### src/rtl/alu_share_arbiter.sv
// Purpose: round-robin share of one combinational ALU between two requesters, result in one output register.
// Latency: an operation accepted in cycle T has its registered result valid in cycle T+1.
// Backpressure: out_valid/out_ready; both req readys drop while a held result is not taken, slot refills same cycle.
module alu_share_arbiter #(
  parameter int DATA_WIDTH = 32,
  parameter int OP_BITS    = 4
) (
  input  logic                  clk,
  input  logic                  reset_n,
  // requester 0
  input  logic                  req0_valid,
  input  logic [OP_BITS-1:0]    req0_op,
  input  logic [DATA_WIDTH-1:0] req0_data1,
  input  logic [DATA_WIDTH-1:0] req0_data2,
  output logic                  req0_ready,
  // requester 1
  input  logic                  req1_valid,
  input  logic [OP_BITS-1:0]    req1_op,
  input  logic [DATA_WIDTH-1:0] req1_data1,
  input  logic [DATA_WIDTH-1:0] req1_data2,
  output logic                  req1_ready,
  // result stage
  output logic                  out_valid,
  input  logic                  out_ready,
  output logic [DATA_WIDTH-1:0] out_result,
  output logic                  out_compare,
  output logic                  out_id,
  output logic                  out_err
);

  localparam logic [OP_BITS-1:0] OP_ADD   = OP_BITS'(0);
  localparam logic [OP_BITS-1:0] OP_SUB   = OP_BITS'(1);
  localparam logic [OP_BITS-1:0] OP_LNOT  = OP_BITS'(2);
  localparam logic [OP_BITS-1:0] OP_AND   = OP_BITS'(3);
  localparam logic [OP_BITS-1:0] OP_OR    = OP_BITS'(4);
  localparam logic [OP_BITS-1:0] OP_NAND  = OP_BITS'(5);
  localparam logic [OP_BITS-1:0] OP_NOR   = OP_BITS'(6);
  localparam logic [OP_BITS-1:0] OP_PASS1 = OP_BITS'(7);
  localparam logic [OP_BITS-1:0] OP_PASS2 = OP_BITS'(8);
  localparam logic [OP_BITS-1:0] OP_XOR   = OP_BITS'(12);

  // Requester that won the most recent transfer; reset value 1 hands the first tie to requester 0.
  logic                  last_grant;

  logic                  can_accept;
  logic                  grant0;
  logic                  grant1;
  logic                  xfer;
  logic                  xfer_id;

  logic [OP_BITS-1:0]    sel_op;
  logic [DATA_WIDTH-1:0] sel_d1;
  logic [DATA_WIDTH-1:0] sel_d2;

  logic [DATA_WIDTH-1:0] alu_result;
  logic                  alu_err;
  logic                  alu_compare;

  // The output slot can take a new result when empty or when its current result leaves this cycle.
  assign can_accept = !out_valid || out_ready;

  // Round-robin grant: a lone valid requester wins; on a tie the one not served last time wins.
  always_comb begin
    grant0 = 1'b0;
    grant1 = 1'b0;
    if (req0_valid && req1_valid) begin
      grant0 = last_grant;
      grant1 = !last_grant;
    end else begin
      grant0 = req0_valid;
      grant1 = req1_valid;
    end
  end

  assign req0_ready = can_accept && grant0;
  assign req1_ready = can_accept && grant1;

  // A handshake always coincides with the granted requester's ready, so ready alone marks the transfer.
  assign xfer    = req0_ready || req1_ready;
  assign xfer_id = req1_ready;

  // Steer the granted requester's operation into the shared datapath.
  always_comb begin
    sel_op = req0_op;
    sel_d1 = req0_data1;
    sel_d2 = req0_data2;
    if (grant1) begin
      sel_op = req1_op;
      sel_d1 = req1_data1;
      sel_d2 = req1_data2;
    end
  end

  // Shared ALU; unsupported opcodes produce zero and raise err, compare is computed regardless.
  always_comb begin
    alu_result  = '0;
    alu_err     = 1'b0;
    alu_compare = (sel_d1 == sel_d2);
    case (sel_op)
      OP_ADD:   alu_result = sel_d1 + sel_d2;
      OP_SUB:   alu_result = sel_d1 - sel_d2;
      OP_LNOT:  alu_result = {{(DATA_WIDTH-1){1'b0}}, (sel_d1 == '0)};
      OP_AND:   alu_result = sel_d1 & sel_d2;
      OP_OR:    alu_result = sel_d1 | sel_d2;
      OP_NAND:  alu_result = ~(sel_d1 & sel_d2);
      OP_NOR:   alu_result = ~(sel_d1 | sel_d2);
      OP_PASS1: alu_result = sel_d1;
      OP_PASS2: alu_result = sel_d2;
      OP_XOR:   alu_result = sel_d1 ^ sel_d2;
      default: begin
        alu_result = '0;
        alu_err    = 1'b1;
      end
    endcase
  end

  // Output register: load on transfer, empty when the consumer takes the result and nothing replaces it.
  always_ff @(posedge clk or negedge reset_n) begin
    if (!reset_n) begin
      out_valid   <= 1'b0;
      out_result  <= '0;
      out_compare <= 1'b0;
      out_id      <= 1'b0;
      out_err     <= 1'b0;
    end else if (xfer) begin
      out_valid   <= 1'b1;
      out_result  <= alu_result;
      out_compare <= alu_compare;
      out_id      <= xfer_id;
      out_err     <= alu_err;
    end else if (out_ready) begin
      out_valid   <= 1'b0;
    end
  end

  // Grant pointer moves only on an actual transfer so an unserved request keeps its claim.
  always_ff @(posedge clk or negedge reset_n) begin
    if (!reset_n) begin
      last_grant <= 1'b1;
    end else if (xfer) begin
      last_grant <= xfer_id;
    end
  end

endmodule

### config.mk
export PLATFORM = ihp-sg13g2
export DESIGN_NAME = alu_share_arbiter
export DESIGN_NICKNAME = d
export VERILOG_FILES = /design/src/rtl/alu_share_arbiter.sv
export SDC_FILE = /design/constraint.sdc
export NUM_CORES = 1
export LEC_CHECK = 0
export BUFFER_PORTS_ARGS = -buffer_cell sg13g2_buf_2
export CAP_MARGIN = 20
export CORE_AREA = 18 18 199 202
export CTS_BUF_LIST = sg13g2_buf_8 sg13g2_buf_16
export DETAILED_ROUTE_END_ITERATION = 8
export DIE_AREA = 0 0 217 220
export HOLD_SLACK_MARGIN = 0.02
export PLACE_DENSITY = 0.78
export SLEW_MARGIN = 5
export SYNTH_ARGS = -nofsm -noshare
export SYNTH_HDL_FRONTEND = slang
export SYNTH_SLANG_ARGS = --single-unit
export TNS_END_PERCENT = 50
### constraint.sdc
create_clock -name clk -period 2 [get_ports clk]
set_input_delay 0.1 -clock clk [delete_from_list [all_inputs] [get_ports clk]]
set_output_delay 0.1 -clock clk [all_outputs]
set_load 0.02 [all_outputs]
# Word level (Yosys, flattened, before mapping)

Index checks and enable logic that the tools add are counted.

Flip-flop bits (word level): 37
Input bits: 141
Output and inout port bits: 38

$add $sub $neg: 2
Equal/unequal tests: 10
Mux-type cells: 9
Bitwise gates (word level): 5
Reduce and logical (&&, ||, !) cells: 11

Operators with widths:

| cell                 | count |
|---|---|
| $pmux W32 S10        | 1 |
| $mux W32             | 2 |
| $not A32 Y32         | 2 |
| $add A32 B32 Y32     | 1 |
| $and A32 B32 Y32     | 1 |
| $eq A32 B32 Y1       | 1 |
| $logic_not A32 Y1    | 1 |
| $or A32 B32 Y32      | 1 |
| $sub A32 B32 Y32     | 1 |
| $xor A32 B32 Y32     | 1 |
| $eq A4 B3 Y1 const B | 4 |
| $reduce_or A10 Y1    | 1 |
| $eq A4 B2 Y1 const B | 2 |
| $eq A4 B4 Y1 const B | 2 |
| $mux W1              | 5 |
| $eq A4 B1 Y1 const B | 1 |
| $logic_not A4 Y1     | 1 |
| $mux W4              | 1 |
| $logic_and A1 B1 Y1  | 3 |
| $logic_not A1 Y1     | 2 |
| $logic_or A1 B1 Y1   | 2 |
| $reduce_bool A2 Y1   | 1 |

# Depth between registers and ports, before layout

Gate-level depths: netlist of the first run.

Word-level depth: 6
Mapped depth: 20
Depth with buffers taken out: 14

# Least setup slack after synthesis of the first run

OpenSTA, ideal clock, no wires.

Kind: register to register
Start: register last_grant
End: register out_result[31]
Library setup time: 128 ps
Data arrival time: 2116 ps
Required time: 1872 ps
Setup slack: -244 ps
Stages on the path, launching flop included: 19
Clock period less this slack: 2244 ps
Path through: dfrbpq_1 -> nand2b_1 -> buf_8 -> nand2_2 -> buf_4 -> mux2_1 -> buf_1 -> nor4_2 -> and4_1 -> o21ai_1 -> and4_1 -> buf_4 -> a21o_1 -> a221oi_1 -> nor3_1 -> o21ai_1 -> mux2_1 -> a22oi_1 -> a22oi_1

Word-level cells in the longest chain between the ends: 6
Elaborated cells between the ends (all ways): 27
Classes of those cells: 2 x add/sub; 9 x eq/ne; 6 x mux; 5 x bitwise; 5 x reduce/logical

Ends and longest elaborated chain:

| element                                                                  | line | RTL |
|---|---|---|
| start: declaration                                                       | 43   | `logic last_grant;` |
| start signal: assignment                                                 | 141  | `last_grant <= xfer_id;` |
| parallel branches: the longest is 6 deep, another holds $sub A32 B32 Y32 | -    |  |
| end signal: assignment                                                   | 127  | `out_result <= alu_result;` |
| end: declaration                                                         | 25   | `output logic [DATA_WIDTH-1:0] out_result,` |

Several ways; the timed one is not identified.
A chain may end at the register's enable or synchronous reset.

# Final worst setup path of the first run

Start: register last_grant
End: register out_result[19]

Same word-level chain as after synthesis.

==> results of run 1 <==
[power breakdown]
group,total (uW),switching (uW),internal [uW]
registers,1520,119,1400
logic,4780,2700,2080
clock network,557,222,335
[how the worst max path moves through the flow]
| stage | startpoint | endpoint | slack (ps) | cells after the start |
|---|---|---|---|---|
| CTS | last_grant | out_result[31] | -570 | 19 |
| detailed placement | req0_valid | out_result[31] | -670 | 19 |
| floorplan | last_grant | out_result[31] | -220 | 18 |
| global route | last_grant | out_result[31] | -830 | 20 |
| finish | last_grant | out_result[19] | -710 | 19 |
| global placement | req0_valid | out_result[27] | -500 | 19 |
[timing repair]
| action | 4_1_cts | 5_1_grt |
|---|---|---|
| endpoints found under the setup margin | 34 | 33 |
| resized for setup | 106 | 61 |
| pin swaps | 86 | 61 |
| setup buffers | 43 | 38 |
[final cells by class]
cell class | count | area (sq um)
Fill cell | 1446 | 8070
Clock inverter | 3 | 16.3
Timing Repair Buffer | 979 | 8700
Sequential cell | 37 | 1810
Inverter | 64 | 356
Clock buffer | 9 | 212
Multi-Input combinational cell | 1300 | 13600
[cell usage after synthesis]
cell and number:
sg13g2_a221oi_1 59, sg13g2_nor2_1 164, sg13g2_nand3_1 65, sg13g2_nor3_2 5, sg13g2_nand2_1 157, sg13g2_xor2_1 34, sg13g2_and2_1 39, sg13g2_or2_1 14
sg13g2_mux2_1 59, sg13g2_nor3_1 39, sg13g2_buf_1 145, sg13g2_dfrbpq_1 37, sg13g2_buf_16 2, sg13g2_o21ai_1 184, sg13g2_buf_2 60, sg13g2_nor2_2 1
sg13g2_xnor2_1 54, sg13g2_nor4_1 23, sg13g2_or3_1 3, sg13g2_nand2b_1 31, sg13g2_nand3b_1 7, sg13g2_inv_4 1, sg13g2_nand4_1 22, sg13g2_a21oi_2 4
sg13g2_a21oi_1 148, sg13g2_buf_4 19, sg13g2_a21o_1 52, sg13g2_buf_8 16, sg13g2_and3_1 10, sg13g2_nand2_2 2, sg13g2_nor4_2 3, sg13g2_a22oi_1 75
sg13g2_or4_1 2, sg13g2_and4_1 5, sg13g2_inv_1 63, sg13g2_nor2b_1 39
[per-stage QoR]
stage                     std cells  hold WS (ps)  total power (uW)  worst slack, ps
after CTS                      2356           120              6410             -573
final                          2392           133              6860             -712
after detailed placement       2303           284              5650             -666
after global routing           2392           111              7170             -829
after floorplan                1643           197              4010             -222
after global placement         2303           281              5510             -500
[state kept, by name, indices dropped and copies added (netlist names)]
signal and flops:
out_id 1, out_result 32, last_grant 1, out_err 1
out_compare 1, out_valid 1
[per-layer routing]
metal / GRT usage / part of all wire / up-vias
Metal5: 0.00202 / 0.014 / -
Metal4: 0.0307 / 0.18 / 133
Metal3: 0.263 / 0.41 / 1882
Metal2: 0.420 / 0.39 / 7164
Metal1: - / - / 7221
[worst max-delay path, cell delays in order, from the launching register on]
cell             delay [ps]
sg13g2_dfrbpq_2         190
sg13g2_buf_2             80
sg13g2_nand2b_2          90
sg13g2_buf_8            100
sg13g2_buf_16            90
sg13g2_a221oi_1          60
sg13g2_a21o_1           170
sg13g2_a221oi_1         240
sg13g2_nand3_1          250
sg13g2_buf_1            120
sg13g2_o21ai_1          110
sg13g2_buf_2            120
sg13g2_buf_1             80
sg13g2_nand2_2           60
sg13g2_a221oi_1         240
sg13g2_o21ai_1          110
sg13g2_a21o_1           160
sg13g2_xnor2_1          140
sg13g2_nand2_1           70
sg13g2_a22oi_1           80
[cell usage in the layout (no fill, tap or decap), drive strengths merged]
master / netlist / routed
buf: 242 / 988
o21ai: 184 / 184
nor2: 165 / 165
nand2: 159 / 159
a21oi: 152 / 152
a22oi: 75 / 75
inv: 64 / 67
nand3: 65 / 65
a221oi: 59 / 59
mux2: 59 / 59
xnor2: 54 / 54
a21o: 52 / 52
nor3: 44 / 44
and2: 39 / 39
nor2b: 39 / 39
dfrbpq: 37 / 37
xor2: 34 / 34
nand2b: 31 / 31
nor4: 26 / 26
nand4: 22 / 22
or2: 14 / 14
and3: 10 / 10
nand3b: 7 / 7
and4: 5 / 5
or3: 3 / 3
or4: 2 / 2
[kinds of logic (layout without fill, tap and decap cells)]
kind of cell | after synthesis | after routing | synth area share
xor+xnor | 88 | 88 | 0.0723
buf+inv | 306 | 1055 | 0.152
mux | 59 | 59 | 0.0606
compound gates | 522 | 522 | 0.306
simple gates | 631 | 631 | 0.306
flops | 37 | 37 | 0.103
==> run_results.csv, run 1 <==
group,metric,value,unit
outcome,run_status,"complete, but fails checks",
outcome,violations,"negative setup slack",
detailed_routing,detail_route.wl_per_cell,28.4,microns
timing,grt_setup_unrepaired,"yes",
timing,slew_headroom,0.877,
power,power.density_cell_area,278,mW/mm^2
finish,postLayoutCellArea,0.0247,sq mm
die,floorplan.die.height,220,microns
detailed_routing,detail_route.drc_violations,0,
setup_path,critical_path_class,"register to register",
setup_path,critPathMaxFanout,7,
synthesis,syn-mean-instance-area,10.8,sq um
synthesis,netlist_area,0.0177,sq mm
global_route,antenna_found_initial,0,
detailed_routing,dr.first_iter.drc_count,1942,
cts,ctsRootBufferMaster,"sg13g2_buf_8",
die,tap_cells,0,
place,buffer_ports.inserted,178,
global_route,grt_pass1_wl,97800,microns
timing,period_share,1.36,
setup_path,timing.critical_path.to_type,"register",
die,floorplan.die_area,0.0477,sq mm
setup_path,type_of_element_launching_the_critical_path,"register",
setup_path,worst_r2r_endpoint,"out_result[19]",
setup_path,r2r_start,"last_grant",
job,maxCapViolations,0,
cts,ctsHtreeMaxLevel,3,
cts,clock-sinks,37,
detailed_routing,metal3RoutedLength,28100,microns
die,initial_utilization,0.540,
cts,cts_tree,"done",
finish,post_route_cells_drive_above_1_share,0.196,
synthesis,synth.lib_cells_used.distinct,36,
synthesis,syn_nets,1784,
synthesis,synth.top_cell.area_share,0.103,
detailed_routing,total_wirelength_of_the_detailed_routed_design,67800,microns
global_route,globalRouteOverflowTotal,0,
timing,slew_violations,0,
synthesis,post_synth_inst_count,1643,
place,postPlaceCellArea,0.0231,sq mm
cts,worstSkewPairLatency,180,ps
detailed_routing,route.vias.total,16400,
timing,tightest_slew,308,ps
place,dpl.hpwl,52800,microns
power,ir_worst_vdd,8.03,mV
synthesis,synth_top_cells_by_area,"sg13g2_dfrbpq_1, sg13g2_o21ai_1, sg13g2_a21oi_1, sg13g2_nor2_1, sg13g2_nand2_1",
setup_path,worstPathArrival,2760,ps
die,row_count,48,
timing,postLayoutSetupSlackWorst,-712,ps
detailed_routing,metal2Wirelength,26600,microns
die,core-area,0.0327,sq mm
synthesis,synth.yosys.seq_area_share,0.103,
cts,cts_made_buffers,9,
cts,clkSlewWorstSetupHoldPaths,30,ps
finish,fin_util,0.754,
finish,number_of_diodes_added_for_antenna_fixing,0,
die,dieWidth,217,microns
finish,numnets_final,2532,
finish,post_synthesis_to_final_layout_area_growth,39.6,%
cts,cts.hold.buffers_added,0,
timing,timing.fmax,369,MHz
synthesis,ys_seq_elements,37,
worst_hold_path,holdCritPathClass,"input pin to asynchronous set/reset pin",
power,leakagePower,0.709,uW
global_route,vias_in_the_first_global_route,14433,
setup_path,reg2regPathDepth,19,
timing,drv_fanout,0,
detailed_routing,metal4RoutedLength,12200,microns
global_route,total_routing_usage_gr,0.173,
detailed_routing,route.detailed.vias_per_inst,6.86,
die,top_level_ports,179,
timing,period_minus_ws_final,2710,ps
timing,setup_violations,35,
setup_path,r2r_setup_slack,-710,ps
setup_path,critPathRequiredTime,2040,ps
synthesis,synthesis_warnings,1,
global_route,grt_start_max_net_pins,9,
timing,worst_clock_skew,6.47,ps
detailed_routing,detail_route.first_pass.iterations,6,
synthesis,synth_largest_area_cell,"sg13g2_dfrbpq_1",
timing,report.final.hold_viol_count,0,
timing,timing.setup.tns,-16710,ps
cts,cts_buffer_depth,2,
detailed_routing,ant_nets,0,
place,globalplace.congestion,0.633,
(Power assumes the default switching activity.)
==> inputs of run 2 (changes only) <==
--- a/config.mk
+++ b/config.mk
@@ -7,12 +7,12 @@
 export LEC_CHECK = 0
 export BUFFER_PORTS_ARGS = -buffer_cell sg13g2_buf_2
 export CAP_MARGIN = 20
-export CORE_AREA = 18 18 199 202
+export CORE_AREA = 18 18 285 288
 export CTS_BUF_LIST = sg13g2_buf_8 sg13g2_buf_16
 export DETAILED_ROUTE_END_ITERATION = 8
-export DIE_AREA = 0 0 217 220
+export DIE_AREA = 0 0 303 306
 export HOLD_SLACK_MARGIN = 0.02
-export PLACE_DENSITY = 0.78
+export PLACE_DENSITY = 0.47
 export SLEW_MARGIN = 5
 export SYNTH_ARGS = -nofsm -noshare
 export SYNTH_HDL_FRONTEND = slang
==> run 2 against run 1 <==
The run still ends with negative setup slack unresolved. Critical path depth grew 2. Count of clock-buffer cells in the layout is the same. Combinational power shrank 2%. First-iteration DRC count shrank 46%. Die area grew 94%. Total power shrank 0.44%. Hold slack gained 20 ps. Global-route usage shrank 7.4 points. Largest cell class unchanged. Largest power group unchanged.
==> run_results.csv, run 2 (synthesis gave the netlist of run 1 again) <==
group,metric,value,unit
cts,clock-sinks,37,
detailed_routing,metal3RoutedLength,36800,microns
die,floorplan.die.height,306,microns
finish,post_layout_nonfiller_instances,2375,
detailed_routing,detail_route.drc_violations,0,
finish,most_flop_heavy_register,"out_result",
timing,drv_fanout,0,
detailed_routing,dr.first_iter.drc_count,1050,
cts,clkSlewWorstSetupHoldPaths,40,ps
finish,layout_commonest_cell,"sg13g2_buf_1",
detailed_routing,detail_route.wl_per_cell,30.3,microns
cts,cts_tree,"done",
timing,slew_headroom,0.850,
finish,number_of_flip_flops_in_the_largest_register,32,
power,report.power.total,6830,uW
global_route,vias_in_the_first_global_route,14557,
finish,mostFrequentLayoutCells,"sg13g2_buf_1, sg13g2_buf_2, sg13g2_o21ai_1",
finish,numnets_final,2515,
place,placedCellCount,2305,
global_route,grt_start_max_net_pins,9,
die,core-area,0.0715,sq mm
timing,postLayoutSetupSlackWorst,-619,ps
outcome,run_status,"complete, but fails checks",
timing,setup_violations,33,
setup_path,worstPathArrival,2670,ps
global_route,total_routing_usage_gr,0.0989,
place,dpl.hpwl,62800,microns
timing,period_share,1.31,
detailed_routing,total_wirelength_of_the_detailed_routed_design,72000,microns
detailed_routing,detail_route.first_pass.iterations,5,
place,postPlaceCellArea,0.0231,sq mm
cts,ctsRootBufferMaster,"sg13g2_buf_8",
timing,period_minus_ws_final,2620,ps
power,leakagePower,3.02,uW
setup_path,timing.critical_path.to_type,"register",
detailed_routing,route.detailed.vias_per_inst,6.06,
die,tap_cells,0,
timing,slew_violations,0,
setup_path,type_of_element_launching_the_critical_path,"register",
cts,worstSkewPairLatency,190,ps
cts,ctsHtreeMaxLevel,3,
finish,postLayoutCellArea,0.0246,sq mm
cts,cts_made_buffers,9,
place,globalplace.congestion,0.562,
timing,worst_clock_skew,12.8,ps
job,maxCapViolations,0,
detailed_routing,metal2Wirelength,31400,microns
die,dieWidth,303,microns
setup_path,reg2regPathDepth,21,
power,ir_worst_vdd,14.3,mV
setup_path,critPathRequiredTime,2050,ps
detailed_routing,metal4RoutedLength,3580,microns
global_route,grt_pass1_wl,105000,microns
finish,post_route_cells_drive_above_1_share,0.196,
detailed_routing,route.vias.total,14395,
finish,number_of_diodes_added_for_antenna_fixing,0,
die,top_level_ports,179,
setup_path,critPathMaxFanout,5,
global_route,globalRouteOverflowTotal,0,
die,initial_utilization,0.247,
finish,fin_util,0.344,
finish,post_synthesis_to_final_layout_area_growth,39.1,%
timing,finalHoldWorstSlack,154,ps
die,floorplan.die_area,0.0927,sq mm
outcome,violations,"negative setup slack",
timing,timing.fmax,382,MHz
setup_path,r2r_setup_slack,-620,ps
place,buffer_ports.inserted,178,
detailed_routing,ant_nets,0,
timing,tightest_slew,377,ps
timing,report.final.hold_viol_count,0,
timing,grt_setup_unrepaired,"yes",
cts,cts_buffer_depth,2,
global_route,antenna_found_initial,0,
die,row_count,71,
power,power.density_cell_area,278,mW/mm^2
worst_hold_path,holdCritPathClass,"input pin to asynchronous set/reset pin",
setup_path,critical_path_class,"register to register",
run 2: what timing repair did:
| item | in CTS | in global routing |
|---|---|---|
| setup endpoints to repair | 36 | 34 |
| setup buffers | 60 | 9 |
| pin swaps | 84 | 59 |
| resized for setup | 115 | 31 |
| hold buffers | 0 | 0 |
run 2: routing by layer:
| layer | vias to the layer above | global-route usage | part of all wire |
|---|---|---|---|
| Metal4 | 9 | 0.00185 | 0.050 |
| Metal2 | 6662 | 0.212 | 0.44 |
| Metal1 | 7181 | - | - |
| Metal5 | - | 0.000585 | 0.0031 |
| Metal3 | 543 | 0.184 | 0.51 |
run 2: layout make-up:
type / instances / area (sq um)
multi-input combinational: 1300 / 13500
inverter: 64 / 354
clock inverter: 3 / 16.3
clock buffer: 9 / 212
fill: 5044 / 46900
timing repair buffer: 962 / 8680
sequential: 37 / 1810
run 2: metrics by stage:
stage                     setup WS (ps)  TNS, ps
final                              -619   -13080
after global routing               -803   -18560
after CTS                          -576   -11810
after detailed placement          -1020   -23670
after global placement             -960   -22240
after floorplan                    -222     -944
run 2: final timing paths:
path | startpoint | endpoint
setup / recovery | last_grant | out_result[25]
hold / removal | reset_n | out_result[31]
setup reg to reg | last_grant | out_result[25]
hold reg to reg | out_result[25] | out_result[25]
max in group asynchronous | reset_n | out_result[9]
min in group clk | out_ready | out_valid
run 2: power by group:
part	total (uW)	internal, uW	switching (uW)
logic	4700	2060	2640
clock network	608	336	270
registers	1520	1400	121
run 2: worst max-delay path: stages, from the launching register on:
cell and delay, ps:
sg13g2_dfrbpq_2 200, sg13g2_nor2b_2 80, sg13g2_buf_8 100, sg13g2_nor2_2 40
sg13g2_buf_2 100, sg13g2_buf_8 80, sg13g2_buf_2 90, sg13g2_a21o_1 130
sg13g2_a221oi_1 170, sg13g2_buf_2 140, sg13g2_nand3_1 100, sg13g2_buf_4 110
sg13g2_o21ai_1 100, sg13g2_nand3_1 120, sg13g2_o21ai_1 190, sg13g2_a21oi_2 100
sg13g2_o21ai_1 160, sg13g2_buf_1 110, sg13g2_xnor2_1 60, sg13g2_a221oi_1 130
sg13g2_buf_2 130, sg13g2_a21oi_1 40
==> inputs of run 3 (changes only) <==
==> constraint.sdc (replaced) <==
create_clock -name clk -period 2.35 [get_ports clk]
set_input_delay 0.1175 -clock clk [delete_from_list [all_inputs] [get_ports clk]]
set_output_delay 0.1175 -clock clk [all_outputs]
set_load 0.02 [all_outputs]
==> run 3 against run 2 <==
The run still ends with negative setup slack unresolved. Final area is 7.8% lower. First-iteration DRC count is 19% lower. Setup slack better by 460 ps. Sequential cell count stayed put. Sequential power is 15% lower. Fmax is 4.2% higher. Hold slack better by 22 ps. Critical path type unchanged.
==> run_results.csv, run 3 (synthesis gave the netlist of run 1 again) <==
group,metric,value,unit
global_route,total_routing_usage_gr,0.0912,
setup_path,cp_top_family,"simple AND/OR/NAND/NOR gates",
timing,grt_setup_unrepaired,"yes",
die,floorplan.die_area,0.0927,sq mm
global_route,vias_in_the_first_global_route,13460,
die,row_count,71,
setup_path,critPathRequiredTime,2410,ps
power,power.density_cell_area,242,mW/mm^2
power,leakagePower,3.12,uW
timing,worst_clock_skew,11.0,ps
finish,layout_commonest_cell,"sg13g2_buf_1",
timing,setup_violations,18,
die,initial_utilization,0.247,
die,tap_cells,0,
detailed_routing,dr.first_iter.drc_count,853,
cts,cts.hold.buffers_added,0,
power,comb_power_share,0.672,
setup_path,timing.critical_path.to_type,"register",
power,internal_power,3070,uW
detailed_routing,detail_route.drc_violations,0,
timing,postLayoutSetupSlackWorst,-163,ps
cts,cts_made_buffers,9,
worst_hold_path,holdCritPathClass,"input pin to register",
cts,cts_buffer_depth,2,
outcome,violations,"negative setup slack",
finish,post_route_cells_drive_above_1_share,0.195,
setup_path,r2r_start,"last_grant",
finish,numnets_final,2281,
power,clock_group_share_of_total_power,0.092,
place,pre_cts_slack,-292,ps
timing,slew_violations,0,
setup_path,worst_r2r_endpoint,"out_result[30]",
timing,period_share,1.07,
timing,drv_fanout,0,
power,ir_worst_vdd,8.44,mV
timing,timing.fmax,398,MHz
finish,most_flop_heavy_register,"out_result",
setup_path,reg2regPathDepth,19,
worst_hold_path,min-delay-start,"out_ready",
cts,clkSlewWorstSetupHoldPaths,30,ps
timing,period_minus_ws_final,2510,ps
power,p_switching,2410,uW
finish,mostFrequentLayoutCells,"sg13g2_buf_1, sg13g2_buf_2, sg13g2_o21ai_1",
place,dpl.hpwl,57300,microns
detailed_routing,route.detailed.vias_per_inst,6.36,
finish,seq_area,0.00181,sq mm
setup_path,crit_buf_inv,5,
global_route,antenna_found_initial,0,
finish,number_of_diodes_added_for_antenna_fixing,0,
setup_path,type_of_element_launching_the_critical_path,"register",
job,maxCapViolations,0,
global_route,globalRouteOverflowTotal,0,
setup_path,timing.critical_path.cells,"nand2b_1 -> buf_8 -> nand2_2 -> buf_8 -> buf_1 -> mux2_1 -> nor4_2 -> buf_2 -> and4_1 -> o21ai_1 -> and4_1 -> a21o_1 -> a221oi_1 -> nor3_1 -> o21ai_1 -> buf_1 -> a21oi_2 -> mux2_1 -> nand2_1",
die,dieWidth,303,microns
setup_path,critPathMaxFanout,7,
die,core-area,0.0715,sq mm
global_route,grt_start_max_net_pins,9,
cts,clock-sinks,37,
detailed_routing,total_wirelength_of_the_detailed_routed_design,66800,microns
global_route,grt_pass1_wl,97700,microns
timing,tightest_slew,426,ps
detailed_routing,ant_nets,0,
timing,report.final.hold_viol_count,0,
cts,worstSkewPairLatency,190,ps
die,floorplan.die.height,306,microns
cts,ctsRootBufferMaster,"sg13g2_buf_8",
setup_path,crit_path_max_incr_delay,190,ps
finish,post_synthesis_to_final_layout_area_growth,28.2,%
setup_path,crit_end,"out_result[30]",
place,globalplace.congestion,0.534,
setup_path,r2r_setup_slack,-160,ps
setup_path,cp-startpoint,"last_grant",
setup_path,worstPathArrival,2580,ps
place,buffer_ports.inserted,178,
power,p_sw_frac,0.440,
finish,fillCellCount,5127,
timing,slew_headroom,0.830,
setup_path,timing.critical_path.slowest_stage_cell,"sg13g2_dfrbpq_2",
finish,number_of_flip_flops_in_the_largest_register,32,
cts,cts_tree,"done",
finish,combined_area_of_the_multi_input_logic_cells,0.0135,sq mm
detailed_routing,route.vias.total,13614,
setup_path,critical_path_class,"register to register",
setup_path,critical_path_cell_count,19,
timing,timing.setup.tns,-1580,ps
cts,ctsHtreeMaxLevel,3,
power,power_frac_seq,0.236,
detailed_routing,detail_route.first_pass.iterations,7,
detailed_routing,detail_route.wl_per_cell,31.2,microns
die,top_level_ports,179,
outcome,run_status,"complete, but fails checks",
## run 3: cell count changes in the layout (fill, tap and decap cells not counted), moves of 3 or more
| cell | delta |
|---|---|
| sg13g2_nor2b_1 | -3 |
| sg13g2_nor4_1 | +6 |
| sg13g2_nor2b_2 | +3 |
| sg13g2_nor4_2 | -6 |
| sg13g2_buf_8 | -14 |
| sg13g2_buf_2 | -25 |
| sg13g2_buf_1 | -193 |
| sg13g2_buf_16 | +4 |
| sg13g2_buf_4 | -6 |
## run 3: metal layers
layer,part of all wire,track usage,wire length (microns),up-vias
Metal1,-,-,-,6721
Metal2,0.46,0.208,31000,6358
Metal3,0.48,0.159,32200,518
Metal4,0.051,0.00240,3440,17
Metal5,0.0025,0.000402,167,-
## run 3: final cells by class
type	count	area share
clock buffer	9	0.00937
timing repair buffer	728	0.301
multi-input combinational	1300	0.594
sequential	37	0.0801
clock inverter	3	0.000721
inverter	64	0.0156
## run 3: power by group through the flow
stage               clock [uW]  sequential [uW]  combinational, uW
floorplan                    0             1410               1950
global placement             0             1300               3400
detailed placement           0             1300               3420
CTS                        516             1300               3590
global route               541             1320               4020
finish                     507             1290               3690
## run 3: worst min-delay path: stages
cell and delay, ps:
sg13g2_buf_2 50, sg13g2_nand2b_1 90, sg13g2_nand2_1 50
## run 3: timing repair
action,4_1_cts,5_1_grt
setup buffers,50,19
endpoints found under the setup margin,21,33
pin swaps,74,57
resized for setup,52,40
## run 3: worst min-delay path by stage
stage	endpoint	slack (ps)	depth (start not counted)
after CTS	out_valid	180	3
final	out_valid	180	3
after global routing	out_result[12]	180	1
after global placement	out_result[14]	280	2
after floorplan	last_grant	210	0
after detailed placement	out_result[10]	280	2
## run 3: through the flow
step                      instances  hold slack [ps]  power [uW]  cell area, sq um   util
after floorplan                1643              215        3360             17700      -
after global placement         2072              278        4700             21400  0.299
after detailed placement       2072              283        4720             21400  0.299
after CTS                      2134              177        5400             22400  0.313
after global routing           2141              179        5880             22700  0.317
final                          2141              175        5480             22700  0.317
